This run uses the IHP SG13G2 PDK with a modified .lib file. The gates' delay, capacitance and power values were changed, so the results differ from those of the original IHP SG13G2. The other PDK files (.lef, .gds, wire RC) are unchanged.

$ cat src/rtl/gpio_input_conditioner.sv
// Per-bit GPIO input conditioner: two-flop synchroniser, stable-time debounce,
// one-cycle rise/fall pulses and a sticky change flag with per-bit clear.
module gpio_input_conditioner #(
    parameter int                WIDTH         = 3,
    parameter int                STABLE_CYCLES = 500000,
    parameter logic [WIDTH-1:0]  RESET_VALUE   = '0
) (
    input  logic             clock,
    input  logic             reset,
    input  logic [WIDTH-1:0] pin_in,
    input  logic [WIDTH-1:0] bypass,
    input  logic [WIDTH-1:0] clear,
    output logic [WIDTH-1:0] debounced,
    output logic [WIDTH-1:0] rise,
    output logic [WIDTH-1:0] fall,
    output logic [WIDTH-1:0] changed
);

    localparam int              CNT_W    = $clog2(STABLE_CYCLES + 1);
    localparam logic [CNT_W-1:0] CNT_LAST = CNT_W'(STABLE_CYCLES - 1);

    logic [WIDTH-1:0] sync_p0;
    logic [WIDTH-1:0] sync_p1;
    logic [CNT_W-1:0] cnt      [WIDTH];
    logic [CNT_W-1:0] cnt_next [WIDTH];
    logic [WIDTH-1:0] deb_next;

    // Saturating increment: the count never runs past the acceptance point.
    function automatic logic [CNT_W-1:0] cnt_inc(input logic [CNT_W-1:0] c);
        if (c >= CNT_LAST)
            return CNT_LAST;
        return c + CNT_W'(1);
    endfunction

    always_comb begin
        deb_next = debounced;
        for (int i = 0; i < WIDTH; i++) begin
            cnt_next[i] = '0;
            if (bypass[i]) begin
                deb_next[i] = sync_p1[i];
            end else if (sync_p1[i] != debounced[i]) begin
                if (cnt[i] == CNT_LAST)
                    deb_next[i] = sync_p1[i];
                else
                    cnt_next[i] = cnt_inc(cnt[i]);
            end
        end
    end

    // Stage p0/p1: synchroniser; then debounce state, pulses and sticky flag.
    always_ff @(posedge clock or negedge reset) begin
        if (!reset) begin
            sync_p0   <= RESET_VALUE;
            sync_p1   <= RESET_VALUE;
            debounced <= RESET_VALUE;
            rise      <= '0;
            fall      <= '0;
            changed   <= '0;
            for (int i = 0; i < WIDTH; i++)
                cnt[i] <= '0;
        end else begin
            sync_p0   <= pin_in;
            sync_p1   <= sync_p0;
            debounced <= deb_next;
            rise      <= deb_next & ~debounced;
            fall      <= ~deb_next & debounced;
            // A pending pulse takes priority over a clear in the same cycle.
            changed   <= rise | fall | (changed & ~clear);
            for (int i = 0; i < WIDTH; i++)
                cnt[i] <= cnt_next[i];
        end
    end

endmodule

$ cat config.mk
export PLATFORM = ihp-sg13g2
export DESIGN_NAME = gpio_input_conditioner
export DESIGN_NICKNAME = d
export VERILOG_FILES = /design/src/rtl/gpio_input_conditioner.sv
export SDC_FILE = /design/constraint.sdc
export NUM_CORES = 1
export LEC_CHECK = 0
export BUFFER_PORTS_ARGS = -buffer_cell sg13g2_buf_2
export CAP_MARGIN = 15
export CORE_ASPECT_RATIO = 0.8
export CORE_UTILIZATION = 50
export DETAILED_ROUTE_END_ITERATION = 8
export GPL_TIMING_DRIVEN = 0
export HOLD_SLACK_MARGIN = 0.03
export LIB_FILES = /design/modified/sg13g2_stdcell_typ_1p20V_25C.lib
export PLACE_DENSITY = 0.74
export SYNTH_ARGS = -nofsm -noshare
export SYNTH_HDL_FRONTEND = slang
export SYNTH_SLANG_ARGS = --single-unit
$ cat constraint.sdc
create_clock -name clock -period 1.6 [get_ports clock]
set_clock_uncertainty 0.2 [all_clocks]
set_input_delay 0.08 -clock clock [delete_from_list [all_inputs] [get_ports clock]]
set_output_delay 0.08 -clock clock [all_outputs]
set_load 0.05 [all_outputs]
$ cat ihp-sg13g2_excerpts/config.mk
# From ihp-sg13g2/config.mk (excerpt)
# The design's config.mk overrides what is set with ?=.
export DONT_USE_CELLS += \
sg13g2_lgcp_1 \
sg13g2_sighold \
sg13g2_slgcp_1 \
sg13g2_dfrbp_2
export CORE_MARGIN ?= 17.5
export PLACE_DENSITY ?= 0.65
export MIN_ROUTING_LAYER    ?= Metal2
export MAX_ROUTING_LAYER    ?= Metal5
$ cat ihp-sg13g2_excerpts/tech.lef
# From ihp-sg13g2/lef/sg13g2_tech.lef (excerpt)
LAYER Metal2
  TYPE ROUTING ;
  DIRECTION VERTICAL ;
  PITCH 0.48 ;
  WIDTH 0.20 ;
END Metal2
LAYER Metal3
  TYPE ROUTING ;
  DIRECTION HORIZONTAL ;
  PITCH 0.42 ;
  WIDTH 0.20 ;
END Metal3
LAYER Metal4
  TYPE ROUTING ;
  DIRECTION VERTICAL ;
  PITCH 0.48 ;
  WIDTH 0.20 ;
END Metal4
LAYER Metal5
  TYPE ROUTING ;
  DIRECTION HORIZONTAL ;
  PITCH 0.42 ;
  WIDTH 0.20 ;
END Metal5
# From ihp-sg13g2/lef/sg13g2_stdcell.lef (excerpt)
SITE CoreSite
  CLASS CORE ;
  SIZE 0.48 BY 3.78 ;
END CoreSite
$ cat ihp-sg13g2_excerpts/setRC.tcl
# From ihp-sg13g2/setRC.tcl (excerpt)
# kohm/um and pF/um, for estimates until the routed wires are extracted.
set_layer_rc -layer Metal2 -resistance 2.53519E-03 -capacitance 1.69121E-04
set_layer_rc -layer Metal3 -resistance 1.54329E-03 -capacitance 1.82832E-04
set_layer_rc -layer Metal4 -resistance 6.31424E-04 -capacitance 1.66454E-04
set_layer_rc -layer Metal5 -resistance 6.84051E-04 -capacitance 8.57431E-05
set_wire_rc -signal -resistance 2.07259E-03 -capacitance 1.73072E-04
set_wire_rc -clock -resistance 2.48603E-03 -capacitance 1.44812E-04
$ cat ihp-sg13g2_excerpts/modified/cells.lib
/* modified .lib: these are not the original PDK's values */
/* An excerpt, not the whole library; the values are the modified ones that the flow read. It holds,
   for a selection of cell families, the type with the most instances after synthesis (run 1). Some
   cells of the worst setup path after layout (run 1) are included. Delay tables are given for some
   arcs of that path, cut to the rows and columns near its slews and loads. Where several tables fit
   an arc's edges, the slowest sets its delay; tables that set no delay on this path are left out.
   Further tables are examples, with their first few index points only. Everything else is left out.
   */
/* /design/modified/sg13g2_stdcell_typ_1p20V_25C.lib (modified) */
library (sg13g2_stdcell_typ_1p20V_25C) {
  delay_model : table_lookup;
  capacitive_load_unit (1,pf);
  leakage_power_unit : "1pW";
  time_unit : "1ns";
  voltage_unit : "1V";
  nom_voltage : 1.2;
  power_lut_template (POWER_7x7ds1) {
    variable_1 : input_transition_time;
    variable_2 : total_output_net_capacitance;
  }
  lu_table_template (TIMING_DELAY_7x7ds1) {
    variable_1 : input_net_transition;
    variable_2 : total_output_net_capacitance;
  }
  power_lut_template (passive_POWER_7x1ds1) {
    variable_1 : input_transition_time;
  }
  cell (sg13g2_a21oi_1) {
    area : 9.072;
    cell_leakage_power : 162.557;
    pin (Y) {
      direction : "output";
      function : "!((A1*A2)+B1)";
      internal_power () {
        related_pin : "B1";
        rise_power (POWER_7x7ds1) {
          index_1 ("0.0186, 0.0966, 0.174");
          index_2 ("0.001, 0.0234, 0.039");
          values ( \
            "0.00315284, 0.00378189, 0.00372386", \
            "0.00306927, 0.00343201, 0.00349954", \
            "0.00328577, 0.00332439, 0.00340805" \
          );
        }
      }
    }
    pin (A1) {
      direction : "input";
      capacitance : 0.00250155;
      rise_capacitance : 0.00247831;
      fall_capacitance : 0.00252479;
    }
    pin (A2) {
      direction : "input";
      capacitance : 0.00253108;
      rise_capacitance : 0.00256953;
      fall_capacitance : 0.00249262;
    }
    pin (B1) {
      direction : "input";
      capacitance : 0.00238898;
      rise_capacitance : 0.0024475;
      fall_capacitance : 0.00233047;
    }
  }
  cell (sg13g2_a22oi_1) {
    area : 10.8486;
    pin (Y) {
      direction : "output";
      function : "!((A1*A2)+(B1*B2))";
      timing () {
        related_pin : "B2";
        timing_sense : negative_unate;
        timing_type : combinational;
        when : "(A1 * !A2)";
        cell_fall (TIMING_DELAY_7x7ds1) {
          index_1 ("0.0186, 0.0966, 0.174");
          index_2 ("0.001, 0.0234, 0.039");
          values ( \
            "0.0435994, 0.16192, 0.242597", \
            "0.0754114, 0.214728, 0.296276", \
            "0.0934653, 0.260224, 0.346937" \
          );
        }
      }
    }
    pin (A1) {
      direction : "input";
      capacitance : 0.002576;
      rise_capacitance : 0.00255687;
      fall_capacitance : 0.00259512;
    }
    pin (A2) {
      direction : "input";
      capacitance : 0.00256942;
      rise_capacitance : 0.00261206;
      fall_capacitance : 0.00252679;
    }
    pin (B1) {
      direction : "input";
      capacitance : 0.00252143;
      rise_capacitance : 0.00263529;
      fall_capacitance : 0.00240758;
    }
    pin (B2) {
      direction : "input";
      capacitance : 0.00250277;
      rise_capacitance : 0.0025554;
      fall_capacitance : 0.00245016;
    }
  }
  cell (sg13g2_and4_1) {
    area : 14.5152;
    cell_leakage_power : 186.848;
    pin (X) {
      direction : "output";
      function : "(A*B*C*D)";
      timing () {
        related_pin : "A";
        timing_sense : positive_unate;
        timing_type : combinational;
        cell_rise (TIMING_DELAY_7x7ds1) {
          index_1 ("0.0186, 0.0966, 0.174");
          index_2 ("0.001, 0.0234, 0.039");
          values ( \
            "0.182053, 0.31464, 0.387549", \
            "0.230176, 0.363861, 0.43664", \
            "0.26948, 0.404632, 0.477896" \
          );
        }
      }
    }
    pin (A) {
      direction : "input";
      capacitance : 0.00227498;
      rise_capacitance : 0.00226214;
      fall_capacitance : 0.00228781;
    }
    pin (B) {
      direction : "input";
      capacitance : 0.00239596;
      rise_capacitance : 0.00242905;
      fall_capacitance : 0.00236286;
    }
    pin (C) {
      direction : "input";
      capacitance : 0.00239154;
      rise_capacitance : 0.00243357;
      fall_capacitance : 0.00234951;
    }
    pin (D) {
      direction : "input";
      capacitance : 0.00239918;
      rise_capacitance : 0.00245028;
      fall_capacitance : 0.00234808;
    }
  }
  cell (sg13g2_buf_2) {
    area : 9.072;
    cell_leakage_power : 363.09;
    pin (X) {
      direction : "output";
      function : "A";
    }
    pin (A) {
      direction : "input";
      capacitance : 0.00267165;
      rise_capacitance : 0.00271626;
      fall_capacitance : 0.00262703;
    }
  }
  cell (sg13g2_buf_4) {
    area : 14.5152;
    pin (X) {
      direction : "output";
      function : "A";
      timing () {
        related_pin : "A";
        timing_sense : positive_unate;
        timing_type : combinational;
        cell_fall (TIMING_DELAY_7x7ds1) {
          index_1 ("0.0186, 0.0966");
          index_2 ("0.001, 0.0936");
          values ( \
            "0.0693135, 0.140577", \
            "0.110828, 0.183211" \
          );
        }
      }
    }
    pin (A) {
      direction : "input";
      capacitance : 0.00377619;
      rise_capacitance : 0.00393638;
      fall_capacitance : 0.00361601;
    }
  }
  cell (sg13g2_dfrbpq_1) {
    area : 48.9888;
    cell_leakage_power : 617.724;
    pin (Q) {
      direction : "output";
      function : "IQ";
    }
    pin (CLK) {
      direction : "input";
      capacitance : 0.00254811;
      rise_capacitance : 0.0027318;
      fall_capacitance : 0.00233379;
      internal_power () {
        rise_power (passive_POWER_7x1ds1) {
          index_1 ("0.0186, 0.0966");
          values ( \
            "0.0138085, 0.0133256" \
          );
        }
      }
    }
    pin (D) {
      direction : "input";
      capacitance : 0.00130605;
      rise_capacitance : 0.00129677;
      fall_capacitance : 0.00131534;
    }
    pin (RESET_B) {
      direction : "input";
      capacitance : 0.00467973;
      rise_capacitance : 0.00468886;
      fall_capacitance : 0.00467211;
    }
    ff (IQ,IQN) {
      clear : "RESET_B'";
      clocked_on : "CLK";
      next_state : "D";
    }
  }
  cell (sg13g2_dfrbpq_2) {
    area : 50.8032;
    pin (Q) {
      direction : "output";
      function : "IQ";
      timing () {
        related_pin : "CLK";
        timing_sense : non_unate;
        timing_type : rising_edge;
        cell_rise (TIMING_DELAY_7x7ds1) {
          index_1 ("0.0186, 0.0966, 0.174");
          index_2 ("0.001, 0.0468");
          values ( \
            "0.214373, 0.306234", \
            "0.262436, 0.354285", \
            "0.295315, 0.387144" \
          );
        }
      }
    }
    pin (CLK) {
      direction : "input";
      capacitance : 0.00255674;
      rise_capacitance : 0.00274074;
      fall_capacitance : 0.00234205;
    }
    pin (D) {
      direction : "input";
      capacitance : 0.00130942;
      rise_capacitance : 0.00130026;
      fall_capacitance : 0.00131858;
    }
    pin (RESET_B) {
      direction : "input";
      capacitance : 0.00472026;
      rise_capacitance : 0.00472979;
      fall_capacitance : 0.00471232;
    }
    ff (IQ,IQN) {
      clear : "RESET_B'";
      clocked_on : "CLK";
      next_state : "D";
    }
  }
  cell (sg13g2_inv_1) {
    area : 5.4432;
    cell_leakage_power : 78.124;
    pin (Y) {
      direction : "output";
      function : "!(A)";
      timing () {
        related_pin : "A";
        timing_sense : negative_unate;
        timing_type : combinational;
        cell_rise (TIMING_DELAY_7x7ds1) {
          index_1 ("0.0186, 0.0966");
          index_2 ("0.001, 0.0234");
          values ( \
            "0.024472, 0.101027", \
            "0.0474017, 0.151581" \
          );
        }
      }
    }
    pin (A) {
      direction : "input";
      capacitance : 0.00232263;
      rise_capacitance : 0.00236455;
      fall_capacitance : 0.00228073;
    }
  }
  cell (sg13g2_mux2_1) {
    area : 18.144;
    cell_leakage_power : 305.46;
    pin (X) {
      direction : "output";
      function : "(!S*A0)+(S*A1)";
      timing () {
        related_pin : "A0";
        timing_sense : positive_unate;
        timing_type : combinational;
        cell_rise (TIMING_DELAY_7x7ds1) {
          index_1 ("0.0186, 0.0966, 0.174");
          index_2 ("0.001, 0.0234");
          values ( \
            "0.107312, 0.203237", \
            "0.155551, 0.251927", \
            "0.188377, 0.285966" \
          );
        }
      }
    }
    pin (A0) {
      direction : "input";
      capacitance : 0.00236347;
      rise_capacitance : 0.00239956;
      fall_capacitance : 0.00232737;
    }
    pin (A1) {
      direction : "input";
      capacitance : 0.00245192;
      rise_capacitance : 0.00248787;
      fall_capacitance : 0.00241597;
    }
    pin (S) {
      direction : "input";
      capacitance : 0.00429276;
      rise_capacitance : 0.0043321;
      fall_capacitance : 0.00425343;
    }
  }
  cell (sg13g2_nand2_1) {
    area : 7.2576;
    cell_leakage_power : 119.431;
    pin (Y) {
      direction : "output";
      function : "!(A*B)";
      timing () {
        related_pin : "A";
        timing_sense : negative_unate;
        timing_type : combinational;
        cell_rise (TIMING_DELAY_7x7ds1) {
          index_1 ("0.0186, 0.0966");
          index_2 ("0.001, 0.0234");
          values ( \
            "0.0222636, 0.0851231", \
            "0.0428315, 0.126923" \
          );
        }
      }
    }
    pin (A) {
      direction : "input";
      capacitance : 0.00253962;
      rise_capacitance : 0.00257632;
      fall_capacitance : 0.00250291;
    }
    pin (B) {
      direction : "input";
      capacitance : 0.00262075;
      rise_capacitance : 0.00272451;
      fall_capacitance : 0.00251698;
    }
  }
  cell (sg13g2_nor2_1) {
    area : 7.2576;
    cell_leakage_power : 201.504;
    pin (Y) {
      direction : "output";
      function : "!(A+B)";
      timing () {
        related_pin : "A";
        timing_sense : negative_unate;
        timing_type : combinational;
        cell_rise (TIMING_DELAY_7x7ds1) {
          index_1 ("0.0186, 0.0966, 0.174");
          index_2 ("0.001, 0.0234");
          values ( \
            "0.0591465, 0.243813", \
            "0.0925109, 0.287696", \
            "0.11064, 0.325986" \
          );
        }
      }
    }
    pin (A) {
      direction : "input";
      capacitance : 0.00215888;
      rise_capacitance : 0.00213865;
      fall_capacitance : 0.00217912;
    }
    pin (B) {
      direction : "input";
      capacitance : 0.00207253;
      rise_capacitance : 0.00212487;
      fall_capacitance : 0.00202019;
    }
  }
  cell (sg13g2_o21ai_1) {
    area : 9.072;
    cell_leakage_power : 255.813;
    pin (Y) {
      direction : "output";
      function : "!((A1+A2)*B1)";
      timing () {
        related_pin : "A1";
        timing_sense : negative_unate;
        timing_type : combinational;
        cell_rise (TIMING_DELAY_7x7ds1) {
          index_1 ("0.0186, 0.0966, 0.174");
          index_2 ("0.001, 0.0234, 0.039");
          values ( \
            "0.0828835, 0.277297, 0.41042", \
            "0.118232, 0.31748, 0.450953", \
            "0.141216, 0.351869, 0.485831" \
          );
        }
      }
    }
    pin (A1) {
      direction : "input";
      capacitance : 0.00273096;
      rise_capacitance : 0.00280599;
      fall_capacitance : 0.00265593;
    }
    pin (A2) {
      direction : "input";
      capacitance : 0.00270589;
      rise_capacitance : 0.00285731;
      fall_capacitance : 0.00255446;
    }
    pin (B1) {
      direction : "input";
      capacitance : 0.0025998;
      rise_capacitance : 0.00267269;
      fall_capacitance : 0.00252691;
    }
  }
  cell (sg13g2_or3_1) {
    area : 12.7008;
    cell_leakage_power : 149.965;
    pin (X) {
      direction : "output";
      function : "(A+B+C)";
      timing () {
        related_pin : "C";
        timing_sense : positive_unate;
        timing_type : combinational;
        cell_rise (TIMING_DELAY_7x7ds1) {
          index_1 ("0.0966, 0.174, 0.3294");
          index_2 ("0.001, 0.0234");
          values ( \
            "0.133412, 0.229922", \
            "0.166205, 0.26442", \
            "0.212373, 0.315632" \
          );
        }
      }
    }
    pin (A) {
      direction : "input";
      capacitance : 0.00246452;
      rise_capacitance : 0.00247457;
      fall_capacitance : 0.00245448;
    }
    pin (B) {
      direction : "input";
      capacitance : 0.00240125;
      rise_capacitance : 0.00243616;
      fall_capacitance : 0.00236634;
    }
    pin (C) {
      direction : "input";
      capacitance : 0.00228293;
      rise_capacitance : 0.00237442;
      fall_capacitance : 0.00219144;
    }
  }
  cell (sg13g2_xor2_1) {
    area : 14.5152;
    cell_leakage_power : 247.655;
    pin (X) {
      direction : "output";
      function : "(A^B)";
      timing () {
        related_pin : "A";
        timing_sense : non_unate;
        timing_type : combinational;
        cell_rise (TIMING_DELAY_7x7ds1) {
          index_1 ("0.0186, 0.0966, 0.174");
          index_2 ("0.001, 0.0234");
          values ( \
            "0.0528536, 0.1716", \
            "0.0786056, 0.20139", \
            "0.094365, 0.226467" \
          );
        }
      }
      internal_power () {
        related_pin : "B";
        rise_power (POWER_7x7ds1) {
          index_1 ("0.0186, 0.0966");
          index_2 ("0.001, 0.0234, 0.039");
          values ( \
            "0.0095738, 0.00900968, 0.00871804", \
            "0.00863491, 0.00856012, 0.00837169" \
          );
        }
      }
    }
    pin (A) {
      direction : "input";
      capacitance : 0.00459622;
      rise_capacitance : 0.00465092;
      fall_capacitance : 0.0045415;
    }
    pin (B) {
      direction : "input";
      capacitance : 0.00410849;
      rise_capacitance : 0.00417342;
      fall_capacitance : 0.00404356;
    }
  }
}
The following results are with the modified .lib, not the original.
# Word level (Yosys, flattened, before mapping)
# Cells that the tools add are included.
# op_classes
n_lt_le_gt_ge	3
n_eq_ne	6
add_sub_neg	3
bitwise_logic	8
muxes	36
# op_table
cell	count
19-bit two-way mux	15
19-bit by 1-bit adder with 19-bit output (second input constant)	3
19-bit equality test (second input constant)	3
19-bit greater-or-equal comparator (second input constant)	3
1-bit two-way mux	21
3-bit AND	3
3-bit inverter	3
3-bit bitwise OR	2
1-bit != test	3
# word_totals
word_cells	65
out_inout_bits	12
register_bits	75

# Logic depth before layout (Yosys ltp)
# Gate-level depths: netlist (run 1).
# logic_depth
ltp_word	9
depth_mapped	6
mapped_depth_nobuf	5

# Least setup slack after synthesis (run 1)
# Ideal clock, no wire load.
# synth_timing
path_type	reg-to-reg
start	register cnt[19] in the netlist's numbering
end	register cnt[19] in the netlist's numbering
path_buffers	1
setup_slack_ps	-57
required_ps	1237
arrival_time_ps	1294
path_stages_with_launch	7
period_less_slack_ps	1657
path_cell_list	dfrbpq_1 > and4_1 > and4_1 > or3_1 > a22oi_1 > buf_4 > a21oi_1
# synth_lines
element	line	source
start: declaration	24	logic [CNT_W-1:0] cnt [WIDTH];
start signal: indexed assignment	70	cnt[i] <= cnt_next[i];

# Cells and area after synthesis (run 1), for the excerpt's cell types
# synth_cells_by_type
cell	count	total_area_um2
dfrbpq_1	75	3674.2
nor2_1	38	275.8
a21oi_1	31	281.2
xor2_1	26	377.4
nand2_1	25	181.4
inv_1	18	98.0
o21ai_1	10	90.7
and4_1	8	116.1
buf_2	5	45.4
a22oi_1	4	43.4
buf_4	3	43.5
or3_1	3	38.1
mux2_1	1	18.1
other types (17)	99	1130.4
total	346	6413.8

# Slew, load and delay along the final worst setup path (run 1)
# Extracted parasitics: loads include the wires, and delays are computed at the effective capacitance, not at the whole load.
# layout_path_start
path_type	reg-to-reg
launch_clock_arrival_ns	0.3793
# layout_arcs
cell	arc	edges	input_wire_delay_ns	in_slew_ns	load_pF	cell_delay_ns
dfrbpq_2	CLK -> Q	rise -> rise	0.0000	0.0379	0.0145	0.2533
and4_2	B -> X	rise -> rise	0.0001	0.0546	0.0096	0.3021
and4_1	A -> X	rise -> rise	0.0001	0.0859	0.0125	0.2922
or3_1	C -> X	rise -> rise	0.0001	0.1193	0.0056	0.1627
a22oi_1	B2 -> Y	rise -> fall	0.0000	0.0522	0.0042	0.0758
buf_4	A -> X	fall -> fall	0.0000	0.0892	0.0291	0.1288
buf_16	A -> X	fall -> fall	0.0003	0.0417	0.0536	0.0924
a21oi_2	A1 -> Y	fall -> rise	0.0006	0.0290	0.0058	0.0759
# layout_capture
arrival_time_ns	1.7637
required_ns	1.6174
setup_slack_ns	-0.1464

The following results are with the modified .lib, not the original.
==> results of run 1 <==
## per-layer routing
metal / GRT usage / vias to the layer above / routed length (um)
Metal3: 0.106 / 79 / 4790
Metal1: - / 1523 / -
Metal5: 0 / - / 0
Metal2: 0.192 / 1392 / 6560
Metal4: 0.00150 / 0 / 400
## worst max-delay path: cells and delay by family (launching register included)
kind                   cells  cell delay (ns)
AND/OR/NAND/NOR            3             0.75
flip-flops                 1             0.25
buffers and inverters      2             0.22
AO/OA/AOI/OAI              2             0.16
## power breakdown
part           internal (mW)  switching [mW]
sequential              3.22          0.0177
combinational          0.130           0.140
clock                   1.22           0.521
## cell type report
| type | instances | area (um2) |
|---|---|---|
| Buffer | 5 | 56.2 |
| Clock buffer | 31 | 503 |
| Fill cell | 537 | 3940 |
| Inverter | 18 | 98.0 |
| Multi-Input combinational cell | 244 | 2910 |
| Sequential cell | 75 | 3710 |
| Timing Repair Buffer | 109 | 1180 |
## registers in the layout (all words and copies together), names as in the netlist
name and count:
rise 3, changed 3, debounced 3, cnt 57
sync_p0 3, sync_p1 3, fall 3
## timing repair
| action | 4_1_cts | 5_1_grt |
|---|---|---|
| hold endpoints to repair | 73 | 0 |
| hold buffers | 13 | 0 |
| pin swaps | 22 | 46 |
| setup endpoints to repair | 65 | 74 |
| cloned | 0 | 0 |
| setup buffers | 27 | 32 |
| resized for setup | 56 | 67 |
## Yosys cell counts (4+ instances only)
cell type  count  area share
a21oi_1       31       0.044
nor3_1        14       0.020
buf_2          5      0.0071
and2_1         4      0.0057
xor2_1        26       0.059
nor2_1        38       0.043
a21oi_2        4      0.0091
and4_1         8       0.018
o21ai_1       10       0.014
dfrbpq_1      75        0.57
nand2_1       25       0.028
a22oi_1        4      0.0068
xnor2_1       22       0.050
inv_1         18       0.015
nand4_1       17       0.029
nand3_1       17       0.024
## how the worst min path moves through the flow
stage,to,slack (ns),cells after the start
final,sync_p1[0],0.05,0
after global routing,sync_p1[0],0.05,0
after CTS,sync_p1[0],0.05,0
after detailed placement,sync_p0[0],-0.01,1
after global placement,sync_p0[1],-0.01,1
after floorplan,sync_p0[0],-0.08,0
## logic make-up after synthesis
logic type / after synthesis / share of synthesized area
AOI/OAI and AO/OA: 52 / 0.0798
muxes: 1 / 0.00283
and+or+nand+nor: 143 / 0.206
DFF: 75 / 0.573
xor gates and xnor gates: 48 / 0.109
buffers and inverters: 27 / 0.0303
## cells in the final DEF (no fill, tap or decap), types with 2 or more instances in the layout
master,Yosys,final
o21ai_1,10,10
a21oi_1,31,4
a22oi_1,4,4
xor2_1,26,26
and4_1,8,8
nand2_1,25,24
nor3_2,0,12
xnor2_1,22,22
or4_1,2,2
nor3_1,14,2
dfrbpq_2,0,21
buf_4,3,7
dfrbpq_1,75,54
nor2_2,0,27
and2_1,4,4
nor4_2,1,4
nand4_1,17,17
and3_1,3,2
buf_1,1,61
nor2b_1,3,3
nand3_1,17,17
a21o_1,3,3
dlygate4sd3_1,0,13
a21oi_2,4,31
nand2b_1,2,2
buf_2,5,39
buf_16,0,2
inv_1,18,18
nor2_1,38,11
buf_8,0,23
or3_1,3,3
## per-stage QoR
| stage | utilization | total power [mW] | area (um2) | hold slack, ns |
|---|---|---|---|---|
| after detailed placement | 0.544 | 3.46 | 6760 | -0.0106 |
| after floorplan | - | 3.37 | 6420 | -0.0787 |
| final | 0.683 | 5.25 | 8470 | 0.0495 |
| after CTS | 0.643 | 5.23 | 7970 | 0.0505 |
| after global placement | 0.533 | 3.45 | 6620 | -0.0112 |
| after global routing | 0.683 | 5.38 | 8470 | 0.0535 |
==> out/metrics.cfg, run 1 <==
[run_status]
status = finished with violations
violations = fanout limit, setup timing

[setup_path]
crit_type = reg -> reg
startpoint = cnt[0]
worst-path-max-fanout = 8
slowest_stage = and4_2
cp-start-kind = flop
ff2ff_setup_slack_ns = -0.15
r2r_start = cnt[0]
rr_endpoint = cnt[8]
critPathCapture = cnt[8]
slowest_delay_ns = 0.30
crit_required_ns = 1.62
reg2regPathDepth = 7
cp-end-kind = flop
cp_cell_sequence = and4_2 -> and4_1 -> or3_1 -> a22oi_1 -> buf_4 -> buf_16 -> a21oi_2
arrival_ns = 1.76

[sta]
setup_viol = 52
hold_violations = 0
period_needed_ns = 1.75
slew_headroom = 0.879
rsz0062_at_grt = yes
fmax_mhz = 573
post-route-period-util = 1.09
fanout_violations = 1
tightest_slew_ns = 0.303
slew_viol_final = 0
setup_slack_ns = -0.146
setup_tns_ns = -3.69

[cts]
clk_path_buf_depth = 2
cts_tree = done
cts_root_buffer = buf_4
clock_sink_count = 75
htreeDepth = 4
path_clk_slew_ns = 0.04
cts_buffers = 17
clock_latency_ns = 0.38

[min_path]
hold_start = sync_p0[0]
hold_path.class = reg -> reg

[floorplan]
num_tap_cells = 0
fp-row-count = 26
die_y_um = 136
die-area_um2 = 22000
die_x_um = 162
ios = 23
core_area_um2 = 12400
initial_core_util = 0.517

[pwr]
power.density_nw_per_um2 = 620
total_leakage_power_nw = 663
ir_drop_v = 0.00735

[run]
drv_cap = 0

[drt]
wire_per_inst_um = 24.4
drtAntennaViolNets = 0
dr.pass1.iters = 4
drc = 0
wirelength_um = 11800
drt_iter0_markers = 206
vias = 2994
via_per_inst = 6.21

[placement]
portBuffers = 22
dp.cells = 387
hpwl_um = 7020
gp_congestion = 0.458
place_ws_ns = -0.388

[logic_synthesis]
syn_nets = 357
synth_ff_type = dfrbpq_1
yosysUniqueCellTypes = 30
postSynthCellCount = 346
ys_ff_latch = 75
ys_seq_area_frac = 0.573
avgSynthCellArea_um2 = 18.5
syn_area_um2 = 6410
yosysWarningCount = 1

[global_routing]
grt_pass1_vias = 2965
grt_pass1_wl_um = 18000
gr-total-overflow = 0
grt_use_total = 0.0720
grt_max_degree = 17
antenna_found_initial = 0

[cells_and_area]
final_cells = 482
nets = 481
antennaDiodeCount = 0
area_growth_pct = 32.0
drive_above_1_share = 0.353

Power figures use the tool's default switching activity.
==> run 2, diff against run 1 <==
--- a/config.mk
+++ b/config.mk
@@ -11,7 +11,7 @@
 export CORE_UTILIZATION = 50
 export DETAILED_ROUTE_END_ITERATION = 8
 export GPL_TIMING_DRIVEN = 0
-export HOLD_SLACK_MARGIN = 0.03
+export HOLD_SLACK_MARGIN = 0.12
 export LIB_FILES = /design/modified/sg13g2_stdcell_typ_1p20V_25C.lib
 export PLACE_DENSITY = 0.74
 export SYNTH_ARGS = -nofsm -noshare
The following results are with the modified .lib, not the original.
==> out/metrics.cfg, run 2 (synthesis gave the netlist of run 1 again) <==
[run_status]
status = finished with violations
violations = fanout limit, setup timing

[placement]
gp_congestion = 0.458
place_ws_ns = -0.388
hpwl_um = 7020
dp.cells = 387
portBuffers = 22

[cells_and_area]
top_register = cnt
antennaDiodeCount = 0
final_cell_mix = buf_1 (61), dfrbpq_1 (55), buf_2 (39)
drive_above_1_share = 0.341
final_cells = 490
area_growth_pct = 33.7
fillers = 526
layout_commonest_cell = buf_1
utilization = 0.691
nets = 489
largest_register_ffs = 57

[floorplan]
die_y_um = 136
initial_core_util = 0.517
die-area_um2 = 22000
core_area_um2 = 12400
ios = 23
fp-row-count = 26
num_tap_cells = 0
die_x_um = 162

[global_routing]
grt_pass1_vias = 3007
gr-total-overflow = 0
grt_pass1_wl_um = 18200
grt_max_degree = 17
grt_use_total = 0.0730
antenna_found_initial = 0

[setup_path]
crit_type = reg -> reg
cp_cell_sequence = and4_2 -> and4_1 -> or3_1 -> a22oi_1 -> buf_4 -> buf_16 -> a21oi_2
crit_buf_inv = 2
cpLargestDelayFamily = simple AND/OR/NAND/NOR gates
worst-path-max-fanout = 8
arrival_ns = 1.77
cp-start-kind = flop
slowest_stage = and4_2
cp-end-kind = flop
crit_required_ns = 1.62
slowest_delay_ns = 0.31

[min_path]
hold_path.class = in -> reg

[cts]
cts_buffers = 17
clk_path_buf_depth = 2
htreeDepth = 4
clock_latency_ns = 0.38
cts_tree = done
cts_root_buffer = buf_4
path_clk_slew_ns = 0.04
clock_sink_count = 75

[drt]
wl_metal2_um = 6790
dr_wl_metal3_um = 4790
vias = 2989
drc = 0
drt_iter0_markers = 158
dr.pass1.iters = 4
drtAntennaViolNets = 0
wirelength_um = 11900
wire_per_inst_um = 24.3
route.metal4.wl_um = 340
via_per_inst = 6.10

[sta]
slew_headroom = 0.878
setup_viol = 52
post-route-period-util = 1.09
setup_slack_ns = -0.148
hold_violations = 0
rsz0062_at_grt = yes
period_needed_ns = 1.75
fmax_mhz = 572
tightest_slew_ns = 0.307
slew_viol_final = 0
fanout_violations = 1

[pwr]
power.density_nw_per_um2 = 613
total_leakage_power_nw = 652
ir_drop_v = 0.00784

[run]
drv_cap = 0

-- run 2: worst paths after layout --
check | startpoint | to | slack [ns] | depth (start not counted)
setup reg to reg | cnt[3] | cnt[8] | -0.15 | 7
hold / removal | bypass[2] | cnt[18] | 0.15 | 5
setup / recovery | cnt[3] | cnt[8] | -0.15 | 7
hold reg to reg | changed[2] | changed[2] | 0.17 | 2
max in group asynchronous | reset | cnt[10] | 0.18 | 6
min in group asynchronous | reset | cnt[48] | 0.29 | 3
-- run 2: worst min-delay path, cell delays in order --
cell and delay [ns]:
dlygate4sd3_1 0.38, buf_2 0.09, a21oi_2 0.05, nand2_1 0.05, a21oi_1 0.04
-- run 2: power by group --
part           internal, mW  switching, mW  total [mW]
sequential             3.22         0.0175        3.24
combinational         0.142          0.142       0.284
clock                  1.22          0.515        1.74
-- run 2: metrics by stage --
stage                     hold WS, ns  power, mW  setup TNS [ns]  area (um2)
after floorplan               -0.0787       3.37         -0.0404        6420
after global placement        -0.0112       3.45           -7.78        6620
after detailed placement      -0.0106       3.46          -12.47        6760
after CTS                       0.145       5.25           -2.64        8100
after global routing            0.133       5.39           -9.02        8580
final                           0.145       5.26           -4.65        8580
-- run 2: routing by layer --
metal,vias up,share of wire,track usage
Metal3,62,0.40,0.107
Metal4,0,0.029,0.00257
Metal5,-,0,0
Metal1,1533,-,-
Metal2,1394,0.57,0.195
-- run 2: what timing repair did --
item                       4_1_cts  5_1_grt
pin swaps                       22       45
hold buffers                    21        0
setup endpoints to repair       65       73
hold endpoints to repair        77        0
resized for setup               56       62
setup buffers                   27       31
gates cloned                     0        0
-- run 2: layout make-up --
type                            instances  area [um2]  share of cell area
Multi-Input combinational cell        244        2900               0.338
Inverter                               18        98.0              0.0114
Sequential cell                        75        3710               0.433
Timing Repair Buffer                  117        1310               0.152
Buffer                                  5        56.2             0.00656
Clock buffer                           31         503              0.0586
==> run 3, diff against run 2 <==
--- a/config.mk
+++ b/config.mk
@@ -8,12 +8,12 @@
 export BUFFER_PORTS_ARGS = -buffer_cell sg13g2_buf_2
 export CAP_MARGIN = 15
 export CORE_ASPECT_RATIO = 0.8
-export CORE_UTILIZATION = 50
+export CORE_UTILIZATION = 54
 export DETAILED_ROUTE_END_ITERATION = 8
 export GPL_TIMING_DRIVEN = 0
 export HOLD_SLACK_MARGIN = 0.12
 export LIB_FILES = /design/modified/sg13g2_stdcell_typ_1p20V_25C.lib
-export PLACE_DENSITY = 0.74
+export PLACE_DENSITY = 0.79
 export SYNTH_ARGS = -nofsm -noshare
 export SYNTH_HDL_FRONTEND = slang
 export SYNTH_SLANG_ARGS = --single-unit
==> constraint.sdc (replaced) <==
create_clock -name clock -period 1.6 [get_ports clock]
set_clock_uncertainty 0.2 [all_clocks]
set_input_delay 0.08 -clock clock [delete_from_list [all_inputs] [get_ports clock]]
set_output_delay 0.08 -clock clock [all_outputs]
set_load 0.1 [all_outputs]
The following results are with the modified .lib, not the original.
==> out/metrics.cfg, run 3 (synthesis gave the netlist of run 1 again) <==
[cts]
clock_sink_count = 75
cts_tree = done
clk_path_buf_depth = 2
cts_buffers = 17
cts_root_buffer = buf_4
clock_latency_ns = 0.37
path_clk_slew_ns = 0.04
htreeDepth = 4

[run_status]
violations = fanout limit, setup timing
status = finished with violations

[setup_path]
cp-start-kind = flop
worst-path-max-fanout = 3
r2r_start = cnt[3]
ff2ff_setup_slack_ns = -0.33
cp-end-kind = flop
arrival_ns = 1.93
startpoint = cnt[3]
cp_cell_sequence = and4_2 -> and4_1 -> or3_1 -> a22oi_1 -> buf_4 -> buf_2 -> a21oi_1
crit_type = reg -> reg
slowest_delay_ns = 0.32
crit_required_ns = 1.60
slowest_stage = and4_2

[sta]
slew_viol_final = 0
rsz0062_at_grt = yes
slew_headroom = 0.879
setup_viol = 56
post-route-period-util = 1.21
tightest_slew_ns = 0.302
period_needed_ns = 1.93
hold-worst-slack_ns = 0.137
fanout_violations = 1
setup_slack_ns = -0.332
fmax_mhz = 518
hold_violations = 0

[cells_and_area]
area_growth_pct = 33.2
nets = 479
drive_above_1_share = 0.367
multi_input_area_um2 = 2920
final_cell_mix = dfrbpq_1 (53), buf_1 (50), buf_2 (41)
regArea_um2 = 3710
fillers = 428
fin_area_um2 = 8540
top_register = cnt
layout_commonest_cell = dfrbpq_1
largest_register_ffs = 57
antennaDiodeCount = 0

[global_routing]
antenna_found_initial = 0
gr-total-overflow = 0
grt_pass1_wl_um = 18900
grt_use_total = 0.0797
grt_pass1_vias = 2956
grt_max_degree = 17

[placement]
portBuffers = 22
hpwl_um = 6960
gp_congestion = 0.462
placed_cell_area_um2 = 6750

[pwr]
ir_drop_v = 0.0116
power.density_nw_per_um2 = 622
total_leakage_power_nw = 531

[drt]
wl_metal2_um = 7410
wire_per_inst_um = 27.5
via_per_inst = 6.41
wirelength_um = 13200
drtAntennaViolNets = 0
dr_wl_metal3_um = 4970
vias = 3077
route.metal4.wl_um = 770
drc = 0
dr.pass1.iters = 4
drt_iter0_markers = 222

[run]
drv_cap = 0

[floorplan]
core_area_um2 = 11500
ios = 23
die_y_um = 132
die-area_um2 = 20800
die_x_um = 157
num_tap_cells = 0
initial_core_util = 0.559
fp-row-count = 25

[min_path]
hold_path.class = in -> async

==> run 3: cell types whose count changed in the layout (fill, tap and decap cells not counted), sizes merged <==
cell         change
dlygate4sd3      -2
buf              -8
==> run 3: power by group <==
part,switching [mW],internal (mW)
logic,0.190,0.144
registers,0.0191,3.22
clock network,0.514,1.22
total,0.723,4.59
==> run 3: worst paths after layout <==
check / cells past startpoint / to
max: 7 / cnt[17]
max in group asynchronous: 5 / cnt[0]
min reg2reg: 2 / changed[1]
max reg2reg: 7 / cnt[17]
min in group clock: 5 / cnt[37]
min: 3 / cnt[32]
==> run 3: layer usage <==
| metal | vias to the layer above | track usage | part of all wire |
|---|---|---|---|
| Metal5 | - | 0 | 0.0034 |
| Metal4 | 8 | 0.00325 | 0.058 |
| Metal3 | 120 | 0.116 | 0.38 |
| Metal2 | 1437 | 0.210 | 0.56 |
| Metal1 | 1512 | - | - |
==> run 3: per-stage QoR <==
stage / setup WS [ns] / instances / util / total power [mW] / setup TNS [ns]
3_3_place_gp: -0.213 / 368 / 0.577 / 3.49 / -7.60
6_report: -0.332 / 480 / 0.744 / 5.31 / -7.78
2_1_floorplan: -0.00449 / 346 / - / 3.42 / -0.0404
3_5_place_dp: -0.451 / 386 / 0.588 / 3.50 / -13.94
5_1_grt: -0.357 / 480 / 0.744 / 5.43 / -12.57
4_1_cts: -0.148 / 466 / 0.713 / 5.29 / -3.85
==> run 3: worst max-delay path: cells and delay by family, from the launching register on <==
family                 cells  cell delay (ns)
AOI/OAI and AO/OA          2             0.24
buffers and inverters      2             0.25
DFF                        1             0.25
and+or+nand+nor            3             0.83
==> run 3: repair_timing <==
action / CTS / global route
pin swaps: 27 / 47
endpoints found under the setup margin: 65 / 66
hold endpoints to repair: 75 / 0
setup buffers: 34 / 14
hold buffers: 19 / 0
resized for setup: 73 / 56
==> run 3: layout make-up <==
cell class / instances / area share
flip-flops and latches: 75 / 0.435
multi-input cells: 244 / 0.342
repair buffers: 106 / 0.143
clock buffers: 31 / 0.0588
inverters: 18 / 0.0115
plain buffers: 6 / 0.00935
